$ cat config.mk
export PLATFORM = ihp-sg13g2
export DESIGN_NAME = wb_arbiter
export DESIGN_NICKNAME = d
export VERILOG_FILES = /design/src/rtl/wb_arbiter.sv
export SDC_FILE = /design/constraint.sdc
export NUM_CORES = 1
export LEC_CHECK = 0
export BUFFER_PORTS_ARGS = -buffer_cell sg13g2_buf_2
export CORE_ASPECT_RATIO = 1.4
export CORE_MARGIN = 24
export CORE_UTILIZATION = 30
export DETAILED_ROUTE_END_ITERATION = 12
export PLACE_DENSITY = 0.62
export SLEW_MARGIN = 20
export SYNTH_ARGS = -nofsm -noshare
export SYNTH_HDL_FRONTEND = slang
export SYNTH_SLANG_ARGS = --single-unit
$ cat constraint.sdc
create_clock -name clk -period 3.31 [get_ports clk]
set_clock_uncertainty 0.1 [all_clocks]
set_input_delay 0.8275 -clock clk [delete_from_list [all_inputs] [get_ports clk]]
set_output_delay 0.8275 -clock clk [all_outputs]
set_load 0.01 [all_outputs]
$ cat src/rtl/wb_arbiter.sv
// wb_arbiter: merges the mul/div and ALU/mem write-back streams onto one register-file write port.
// Mul/div results always win; colliding ALU results wait in a skid FIFO while stall_o is raised.
// Optional feature: define WB_BYPASS_EN to enable rs1/rs2 bypass lookups into the FIFO and write port.
module wb_arbiter #(
    parameter int WD_SIZE        = 32,
    parameter int INSTR_REG_SIZE = 5,
    parameter int FIFO_DEPTH     = 2
) (
    input  logic                      clk,
    input  logic                      reset_n,
    input  logic                      alu_valid_i,
    input  logic                      alu_reg_write_i,
    input  logic [INSTR_REG_SIZE-1:0] alu_rd_i,
    input  logic [WD_SIZE-1:0]        alu_result_i,
    input  logic                      mul_valid_i,
    input  logic                      mul_reg_write_i,
    input  logic [INSTR_REG_SIZE-1:0] mul_rd_i,
    input  logic [WD_SIZE-1:0]        mul_result_i,
    input  logic [INSTR_REG_SIZE-1:0] rs1_i,
    input  logic [INSTR_REG_SIZE-1:0] rs2_i,
    output logic                      rf_we_o,
    output logic [INSTR_REG_SIZE-1:0] rf_waddr_o,
    output logic [WD_SIZE-1:0]        rf_wdata_o,
    output logic                      stall_o,
    output logic                      overflow_o,
    output logic                      fwd1_hit_o,
    output logic                      fwd2_hit_o,
    output logic [WD_SIZE-1:0]        fwd1_data_o,
    output logic [WD_SIZE-1:0]        fwd2_data_o
);
    localparam int           PW   = $clog2(FIFO_DEPTH);
    localparam logic [PW:0]  FULL = (PW+1)'(FIFO_DEPTH);

    logic [INSTR_REG_SIZE-1:0] q_rd [FIFO_DEPTH];
    logic [WD_SIZE-1:0]        q_data [FIFO_DEPTH];
    logic [PW-1:0]             head, tail;
    logic [PW:0]               count, count_next;
    logic                      mul_live, alu_live, occupied, pop, push, push_ok, sel_we;
    logic [INSTR_REG_SIZE-1:0] sel_rd;
    logic [WD_SIZE-1:0]        sel_data;

    assign mul_live = mul_valid_i && mul_reg_write_i && mul_rd_i != '0;
    assign alu_live = alu_valid_i && alu_reg_write_i && alu_rd_i != '0;
    assign occupied = count != '0;

    // Pick the write source (mul > FIFO head > direct ALU) and decide FIFO movement
    always_comb begin
        pop        = occupied && !mul_live;
        push       = alu_live && (mul_live || occupied);
        push_ok    = push && (count != FULL || pop);
        count_next = count + (PW+1)'(push_ok) - (PW+1)'(pop);
        sel_we     = mul_live || occupied || alu_live;
        sel_rd     = mul_live ? mul_rd_i : (occupied ? q_rd[head] : alu_rd_i);
        sel_data   = mul_live ? mul_result_i : (occupied ? q_data[head] : alu_result_i);
    end

    // Control state and the registered write port; reset drops all FIFO contents at once
    always_ff @(posedge clk or negedge reset_n) begin
        if (!reset_n) begin
            head       <= '0;
            tail       <= '0;
            count      <= '0;
            stall_o    <= 1'b0;
            overflow_o <= 1'b0;
            rf_we_o    <= 1'b0;
            rf_waddr_o <= '0;
            rf_wdata_o <= '0;
        end else begin
            if (push_ok) tail <= tail + 1'b1;
            if (pop) head <= head + 1'b1;
            if (push && !push_ok) overflow_o <= 1'b1;
            count   <= count_next;
            stall_o <= count_next != '0;
            rf_we_o <= sel_we;
            if (sel_we) begin
                rf_waddr_o <= sel_rd;
                rf_wdata_o <= sel_data;
            end
        end
    end

    // FIFO storage; entries are only meaningful while counted, so no reset is needed
    always_ff @(posedge clk) begin
        if (push_ok) begin
            q_rd[tail]   <= alu_rd_i;
            q_data[tail] <= alu_result_i;
        end
    end

`ifdef WB_BYPASS_EN
    logic [PW-1:0] idx;

    // Bypass lookup: the write port is the oldest candidate, the FIFO is scanned oldest to youngest so the youngest match wins
    always_comb begin
        idx         = head;
        fwd1_hit_o  = rs1_i != '0 && rf_we_o && rf_waddr_o == rs1_i;
        fwd2_hit_o  = rs2_i != '0 && rf_we_o && rf_waddr_o == rs2_i;
        fwd1_data_o = fwd1_hit_o ? rf_wdata_o : '0;
        fwd2_data_o = fwd2_hit_o ? rf_wdata_o : '0;
        for (int i = 0; i < FIFO_DEPTH; i++) begin
            idx = head + PW'(i);
            if (i < int'(count) && rs1_i != '0 && q_rd[idx] == rs1_i) begin
                fwd1_hit_o  = 1'b1;
                fwd1_data_o = q_data[idx];
            end
            if (i < int'(count) && rs2_i != '0 && q_rd[idx] == rs2_i) begin
                fwd2_hit_o  = 1'b1;
                fwd2_data_o = q_data[idx];
            end
        end
    end
`else
    logic unused_rs;

    assign unused_rs   = ^{rs1_i, rs2_i};
    assign fwd1_hit_o  = 1'b0;
    assign fwd2_hit_o  = 1'b0;
    assign fwd1_data_o = '0;
    assign fwd2_data_o = '0;
`endif
endmodule

==> flow_metrics.tcl, run 1 <==
set metrics [dict create \
    run_status "complete, but fails checks" \
    violations "fanout limit" \
    metal4_length_um 18 \
    startpoint_type "input pin" \
    cts.hold.buffers_added 0 \
    tritoncts.num_buffers 49 \
    h-tree-depth 5 \
    required_ns 3.46 \
    placed_area_mm2 0.0126 \
    die_w_um 211 \
    drc 0 \
    p_leak_nw 1490 \
    grt_use_total_pct 5.43 \
    metal2Wirelength_um 12500 \
    syn_area_mm2 0.0112 \
    period_needed_ns 2.25 \
    ys_seq_area_share_pct 51.6 \
    fmax_ghz 0.445 \
    hp-class "reg2reg" \
    synth_cell_type_count 30 \
    avgRoutedWirePerCell_um 28.4 \
    avgViaCountPerCell 5.14 \
    die_y_um 277 \
    cts_tree "built" \
    grt_overflow 0 \
    dpl.hpwl_um 18800 \
    area_delta_synth_final_pct 26.6 \
    setup_tns_ns 0 \
    final_max_slew_viol_count 0 \
    drt_iter0_drc 134 \
    regToRegSetupSlack_ns 1.45 \
    cp.arrival_ns 2.39 \
    start_util_pct 30.8 \
    power_density_mw_per_mm2 409 \
    postRouteWirelength_um 23600 \
    n_tap_cell 0 \
    design.die.area_mm2 0.0584 \
    grt_pass1_vias 4829 \
    io_pins 196 \
    syn_avg_cell_area_um2 19.8 \
    whs_path_depth 1 \
    crit_path_end_kind "register" \
    core_mm2 0.0364 \
    max_cap_viol_count 0 \
    most-common-layout-cells "140 x mux2_1, 122 x buf_2, 118 x dfrbpq_1" \
    cts_resized 0 \
    grt_max_degree 17 \
    clkSlewWorstSetupHoldPaths_ns 0.02 \
    maxUsedRoutingLayer "Metal4" \
    layout_commonest_cell "mux2_1" \
    rows 59 \
    min_from "overflow_o" \
    detail-route-antenna-nets 0 \
    firstDrtPassIters 3 \
    clock_latency_ns 0.37 \
    finalCritPeriodShare_pct 67.8 \
    design_area_mm2 0.0142 \
    path_class "in2reg" \
    num_vias 4268 \
    yosysWarnings 1 \
    multi_input_area_mm2 0.00433 \
    peakVddDrop_uv 9850 \
    min_to "overflow_o" \
    reg2reg_from "count[0]" \
    hold_viol_final 0 \
    regArea_mm2 0.00578 \
    cts_buffer_depth 3 \
    cts_setup_buffers 0 \
    r2r_end "q_data[1][21]" \
    dr_wl_metal3_um 11000 \
    drv_fanout 1 \
    crit_fanout 8 \
    drive_gt1_share_pct 21.1 \
    cts.sinks 118 \
    setup_viol 0 \
    grt_pass1_wl_um 35000 \
    portBuffers 119 \
    relSlewSlack_pct 77.8 \
    synthCells 564 \
    rsz0062_at_grt "no" \
    r2r_cells 6 \
    tightest_slew_ns 0.556 \
    fillers 2247 \
    synth-seq-cells 118 \
    root_buffer "buf_8" \
    gp_congestion 0.546 \
    diodes 0 \
    layout.nets 912 \
    antenna_found_initial 0 \
]
==> metrics by stage <==
step           utilization, %  total power [mW]  hold slack [ns]  worst slack (ns)  std cells
3_5_place_dp             34.7              3.81            0.177             0.602        771
6_report                 38.9              5.80            0.188              1.06        830
2_1_floorplan               -              3.54            0.191              1.39        702
5_1_grt                  38.9              6.07            0.210             0.836        830
3_3_place_gp             34.7              3.79            0.176             0.650        771
4_1_cts                  38.9              5.85            0.191              1.00        830
==> metal layers <==
layer | up-vias | track usage (%)
Metal1 | 2364 | -
Metal2 | 1900 | 12.7
Metal3 | 4 | 9.29
Metal4 | 0 | 0
Metal5 | - | 0
==> worst max-delay path: stages <==
cell and delay, ns:
buf_2 0.08, or4_1 0.20, o21ai_1 0.33, or4_1 0.33, buf_2 0.21, buf_1 0.21, mux2_1 0.20
==> logic make-up (layout without fill, tap and decap cells) <==
logic type      after synthesis  in the layout  share of synthesized area, %
buf+inv                     107            235                          9.59
xor+xnor                      2              2                         0.259
other cells                   2            140                         0.130
simple gates                103            103                          8.09
flops                       118            118                          51.6
compound gates               92             92                          7.60
mux                         140            140                          22.7
==> cell type report <==
class                           instances  area share (%)
Tie cell                              140            7.17
Clock inverter                         10           0.384
Clock buffer                           49            10.6
Timing Repair Buffer                  174            10.5
Inverter                                2          0.0768
Sequential cell                       118            40.8
Multi-Input combinational cell        337            30.5
==> registers in the layout, summed over array words and instances (netlist names), 2 cells and up <==
register,cells
rf_wdata_o,32
q_data,64
rf_waddr_o,5
count,2
q_rd,10
==> cell usage after synthesis (all sizes together) <==
cell type	count	area, µm²
nand2	38	279
xnor2	2	29.0
mux2	140	2540
a22oi	4	43.4
nor2	8	65.3
inv	2	10.9
nand3b	2	25.4
nor4	1	21.8
a221oi	1	14.5
tiehi	1	7.26
nand3	4	36.3
and3	1	12.7
buf	105	1060
o21ai	43	390
or2	1	9.07
dfrbpq	118	5780
a21o	1	12.7
nor2b	38	345
and2	4	36.3
nor3	2	18.1
or4	3	43.5
a21oi	43	390
tielo	1	7.26
or3	1	12.7
==> worst max-delay path by stage <==
stage	to	cells past startpoint	startpoint
final	q_data[0][14]	7	alu_rd_i[2]
after global routing	q_data[1][24]	9	mul_reg_write_i
after CTS	q_data[1][21]	9	mul_reg_write_i
after detailed placement	q_data[1][21]	9	mul_reg_write_i
after global placement	q_data[0][14]	7	alu_rd_i[2]
after floorplan	rf_wdata_o[11]	6	mul_rd_i[3]
==> where the power goes <==
group / switching [mW] / internal (mW)
Combinational: 0.405 / 0.545
Sequential: 0.174 / 2.67
Clock: 0.570 / 1.44
Total: 1.15 / 4.65
(Power assumes the default switching activity.)
==> run 2: changes to the inputs <==
Clock period 3.31 ns to 2.1 ns, I/O delays scaled along.
==> flow_metrics.tcl, run 2 (synthesis gave the netlist of run 1 again) <==
set metrics [dict create \
    area_delta_synth_final_pct 28.9 \
    drive_gt1_share_pct 23.9 \
    crit_path_end_kind "register" \
    cts_setup_buffers 0 \
    top_register "q_data" \
    fillers 2246 \
    grt_max_degree 17 \
    firstDrtPassIters 4 \
    hp-class "reg2reg" \
    n_tap_cell 0 \
    grt_pass1_wl_um 35200 \
    num_vias 4332 \
    largest_reg_flops 64 \
    required_ns 2.25 \
    gp_congestion 0.550 \
    dpl.hpwl_um 19100 \
    postRouteWirelength_um 23900 \
    grt_pass1_vias 4820 \
    core_mm2 0.0364 \
    grt_use_total_pct 5.48 \
    max_cap_viol_count 0 \
    drc 0 \
    cp_slowest_cell "dfrbpq_1" \
    p_clk_share_pct 34.4 \
    layout_commonest_cell "mux2_1" \
    tightest_slew_ns 0.241 \
    io_pins 196 \
    layout.nets 920 \
    tritoncts.num_buffers 49 \
    swShare_pct 19.8 \
    violations "fanout limit" \
    drv_fanout 1 \
    setup_viol 0 \
    portBuffers 119 \
    avgViaCountPerCell 5.17 \
    path_class "reg2reg" \
    reg_top3 "q_data (64), rf_wdata_o (32), q_rd (10)" \
    clock_latency_ns 0.36 \
    clkSlewWorstSetupHoldPaths_ns 0.02 \
    cp.arrival_ns 1.73 \
    crit_fanout 8 \
    p_seq_share_pct 48.5 \
    rsz0062_at_grt "no" \
    regArea_mm2 0.00578 \
    die_y_um 277 \
    avgRoutedWirePerCell_um 28.6 \
    diodes 0 \
    peakVddDrop_uv 7060 \
    hold_viol_final 0 \
    cts.sinks 118 \
    relSlewSlack_pct 90.4 \
    design.die.area_mm2 0.0584 \
    critPathMostFrequentCell "buf_1" \
    power_density_mw_per_mm2 638 \
    fmax_ghz 0.633 \
    worst_path_largest_cell_delay_ns 0.23 \
    detail-route-antenna-nets 0 \
    p_leak_nw 1470 \
    startpoint_type "register" \
    root_buffer "buf_8" \
    path_cells "nor2_2 -> buf_1 -> buf_1 -> buf_1 -> o21ai_1 -> mux2_1 -> mux2_1" \
    total_power_mw 9.21 \
    cts_tree "built" \
    final_max_slew_viol_count 0 \
    cts_buffer_depth 3 \
    grt_overflow 0 \
    period_needed_ns 1.58 \
    run_status "complete, but fails checks" \
    cts.hold.buffers_added 0 \
    die_w_um 211 \
    cts_resized 0 \
    h-tree-depth 5 \
    most-common-layout-cells "140 x mux2_1, 133 x buf_2, 118 x dfrbpq_1" \
    antenna_found_initial 0 \
    finalCritPeriodShare_pct 75.2 \
    drt_iter0_drc 141 \
    pwr-share-comb_pct 17.1 \
    rows 59 \
    multi_input_area_mm2 0.00433 \
    netSwitchingPower_mw 1.82 \
    intPower_mw 7.39 \
    start_util_pct 30.8 \
    setup_tns_ns 0 \
]
[run 2: cell count changes in the layout (fill, tap and decap cells not counted), sizes merged]
cell  previous run  this run
buf            223       231
[run 2: power by group through the flow]
stage               registers (mW)  clock network [mW]  logic [mW]
floorplan                     4.44                   0        1.15
global placement              4.48                   0        1.56
detailed placement            4.50                   0        1.58
CTS                           4.48                3.21        1.59
global route                  4.55                3.35        1.76
finish                        4.47                3.17        1.57
[run 2: final timing paths]
path                       slack (ns)  cells past startpoint              to       start
setup / recovery                 0.52                      7   rf_wdata_o[6]    count[0]
hold / removal                   0.18                      1      overflow_o  overflow_o
setup reg to reg                 0.52                      7   rf_wdata_o[6]    count[0]
hold reg to reg                  0.18                      1      overflow_o  overflow_o
max in group asynchronous        1.09                      3  rf_wdata_o[29]     reset_n
min in group asynchronous        0.29                      1  rf_wdata_o[24]     reset_n
[run 2: per-stage QoR]
step	worst slack (ns)	std cells	cell area [µm²]	util, %	hold WS [ns]
after floorplan	0.484	702	12200	-	0.191
after global placement	0.202	779	12900	35.4	0.176
after detailed placement	0.174	779	12900	35.4	0.176
after CTS	0.474	838	14400	39.6	0.184
after global routing	0.376	838	14400	39.6	0.192
final	0.521	838	14400	39.6	0.181
[run 2: layout make-up]
type / count / area share (%)
flip-flops and latches: 118 / 40.1
multi-input cells: 337 / 30.0
repair buffers: 182 / 12.0
clock buffers: 49 / 10.4
tie cells: 140 / 7.04
clock inverters: 10 / 0.377
inverters: 2 / 0.0755
[run 2: worst max-delay path: cells and delay by family, from the launching register on]
kind / cells / cell delay (ns)
AND/OR/NAND/NOR: 1 / 0.14
AO/OA/AOI/OAI: 1 / 0.12
multiplexers: 2 / 0.25
buffers and inverters: 3 / 0.63
flip-flops: 1 / 0.23
[run 2: per-layer routing]
layer | global-route usage [%] | up-vias | wire [µm]
Metal3 | 9.17 | 28 | 11100
Metal5 | 0 | - | 0
Metal1 | - | 2390 | -
Metal2 | 13.1 | 1914 | 12600
Metal4 | 0.0224 | 0 | 235
==> run 3: changes to the inputs <==
Settings changed: ABC_AREA set to 1, PLACE_DENSITY 0.62 to 0.64.
Clock period 2.1 ns to 1.4 ns, I/O delays scaled along.
==> flow_metrics.tcl, run 3 <==
set metrics [dict create \
    run_status "complete, but fails checks" \
    violations "fanout limit" \
    reg2reg_from "count[0]" \
    n_tap_cell 0 \
    num_vias 5406 \
    drt_iter0_drc 251 \
    p_seq_share_pct 46.2 \
    avgViaCountPerCell 5.04 \
    clock_latency_ns 0.35 \
    tritoncts.num_buffers 49 \
    grt_pass1_wl_um 38400 \
    cp.arrival_ns 1.35 \
    period_needed_ns 1.24 \
    synth-seq-cells 118 \
    design_area_mm2 0.0151 \
    largest_reg_flops 64 \
    die_y_um 276 \
    die_w_um 211 \
    setup_viol 0 \
    p_clk_share_pct 30.6 \
    core_mm2 0.0363 \
    metal2Wirelength_um 14600 \
    swShare_pct 24.5 \
    io_pins 196 \
    area_delta_synth_final_pct 36.0 \
    avgRoutedWirePerCell_um 24.1 \
    tightest_slew_ns 0.231 \
    gp_congestion 0.526 \
    most-common-layout-cells "198 x nand2_1, 144 x buf_2, 118 x dfrbpq_1" \
    grt_pass1_vias 5518 \
    syn_area_mm2 0.0111 \
    detail-route-antenna-nets 0 \
    drv_fanout 1 \
    reg_top3 "q_data (64), rf_wdata_o (32), q_rd (10)" \
    postRouteWirelength_um 25900 \
    yosysMostFrequentCell "nand2_1" \
    start_util_pct 30.7 \
    dpl.hpwl_um 20800 \
    holdWs_ns 0.0846 \
    layout.nets 1155 \
    cts_resized 0 \
    min_from "alu_result_i[15]" \
    cts.sinks 118 \
    synth_area_leader_cell "dfrbpq_1" \
    portBuffers 119 \
    crit_fanout 8 \
    layout_commonest_cell "nand2_1" \
    ys.flop_type "dfrbpq_1" \
    synth_cell_type_count 23 \
    metal4_length_um 313 \
    synthCells 748 \
    fillers 2272 \
    placed_area_mm2 0.0134 \
    final_max_slew_viol_count 0 \
    crit_start "mul_rd_i[1]" \
    startpoint_type "input pin" \
    ys_seq_area_share_pct 51.9 \
    h-tree-depth 5 \
    regArea_mm2 0.00578 \
    rows 59 \
    intPower_mw 11.7 \
    fmax_ghz 0.808 \
    cts_buffer_depth 3 \
    finalCritPeriodShare_pct 88.4 \
    antenna_found_initial 0 \
    hp-class "in2reg" \
    multi_input_area_mm2 0.00391 \
    relSlewSlack_pct 90.8 \
    grt_use_total_pct 5.92 \
    max_cap_viol_count 0 \
    grt_overflow 0 \
    netSwitchingPower_mw 3.81 \
    path_class "in2reg" \
    design.die.area_mm2 0.0582 \
    firstDrtPassIters 4 \
    syn_avg_cell_area_um2 14.9 \
    rsz0062_at_grt "no" \
    power_density_mw_per_mm2 1030 \
    synthTopCellsByCount "198 x nand2_1, 118 x dfrbpq_1, 112 x o21ai_1" \
    required_ns 1.51 \
    synth.top_cell.area_share_pct 51.9 \
    root_buffer "buf_8" \
    hold_viol_final 0 \
    dr_wl_metal3_um 11000 \
    crit_path_end_kind "register" \
    pwr-share-comb_pct 23.1 \
    clkSlewWorstSetupHoldPaths_ns 0.02 \
    yosys-top-cells-area "dfrbpq_1 52%, nand2_1 13%, o21ai_1 9.1%, buf_1 5.1%, buf_8 4.0%" \
    p_leak_nw 1420 \
    grt_max_degree 17 \
    yosysWarnings 1 \
    diodes 0 \
    drive_gt1_share_pct 22.3 \
    top_register "q_data" \
    drc 0 \
    cts_tree "built" \
    peakVddDrop_uv 13500 \
]
## run 3: cell types whose count changed in the layout (fill, tap and decap cells not counted), sizes merged, moves of 5 or more
| cell | before | now |
|---|---|---|
| nor3 | 2 | 33 |
| a21oi | 43 | 34 |
| nor2 | 8 | 43 |
| buf | 231 | 272 |
| nand2 | 38 | 204 |
| nor2b | 38 | 33 |
| dlygate4sd3 | 0 | 13 |
| inv | 12 | 59 |
| mux2 | 140 | 0 |
| o21ai | 43 | 112 |
## run 3: path summary, 6_finish.rpt
check	end	slack, ns	cells past startpoint
setup reg to reg	rf_waddr_o[3]	0.17	8
hold / removal	q_data[1][15]	0.08	3
min in group asynchronous	rf_waddr_o[4]	0.14	1
hold reg to reg	overflow_o	0.18	2
max in group asynchronous	tail	0.74	2
setup / recovery	q_data[0][30]	0.16	11
## run 3: routing by layer
layer / GRT usage (%) / share of wire, % / vias up
Metal4: 0 / 1.2 / 0
Metal5: 0 / 0 / -
Metal2: 15.2 / 56 / 2405
Metal1: - / - / 2932
Metal3: 9.17 / 43 / 69
## run 3: power by group through the flow
stage	clock, mW	combinational, mW	sequential, mW
floorplan	0	2.21	7.20
global placement	0	3.52	7.19
detailed placement	0	3.60	7.22
CTS	4.81	3.61	7.19
global route	5.05	4.07	7.30
finish	4.75	3.59	7.18
## run 3: cells by family after synthesis
family,count (synthesis),synth area share (%)
buffers and inverters,157,12.8
other,2,0.130
and+or+nand+nor,316,22.0
AOI/OAI and AO/OA,151,12.6
DFF,118,51.9
xor gates and xnor gates,4,0.522
## run 3: cell type report
class,instances,share of cell area (%)
sequential,118,38.2
multi-input combinational,471,25.8
timing repair buffer,236,17.2
clock buffer,49,9.93
tie,140,6.71
inverter,49,1.81
clock inverter,10,0.359
## run 3: critical path: stages
cell     delay, ns
buf_2         0.07
nor2_2        0.05
nand3_1       0.11
buf_4         0.11
nand3_1       0.05
nand2_1       0.07
nor2b_2       0.11
nand2_2       0.11
buf_8         0.12
buf_2         0.11
o21ai_1       0.10
## run 3: per-stage QoR
stage               total power [mW]  instances  utilization, %  setup TNS, ns  setup slack (ns)
floorplan                       9.41        886               -              0            0.0731
finish                          15.5       1073            41.7              0             0.163
global route                    16.4       1073            41.7              0            0.0706
CTS                             15.6       1060            41.1              0             0.124
global placement                10.7       1001            36.8         -18.76            -0.232
detailed placement              10.8       1001            36.8         -19.75            -0.241
## run 3: repair_timing
item,4_1_cts,5_1_grt
setup buffers,0,0
endpoints found under the setup margin,0,0
endpoints found under the hold margin,0,20
hold buffers,0,13
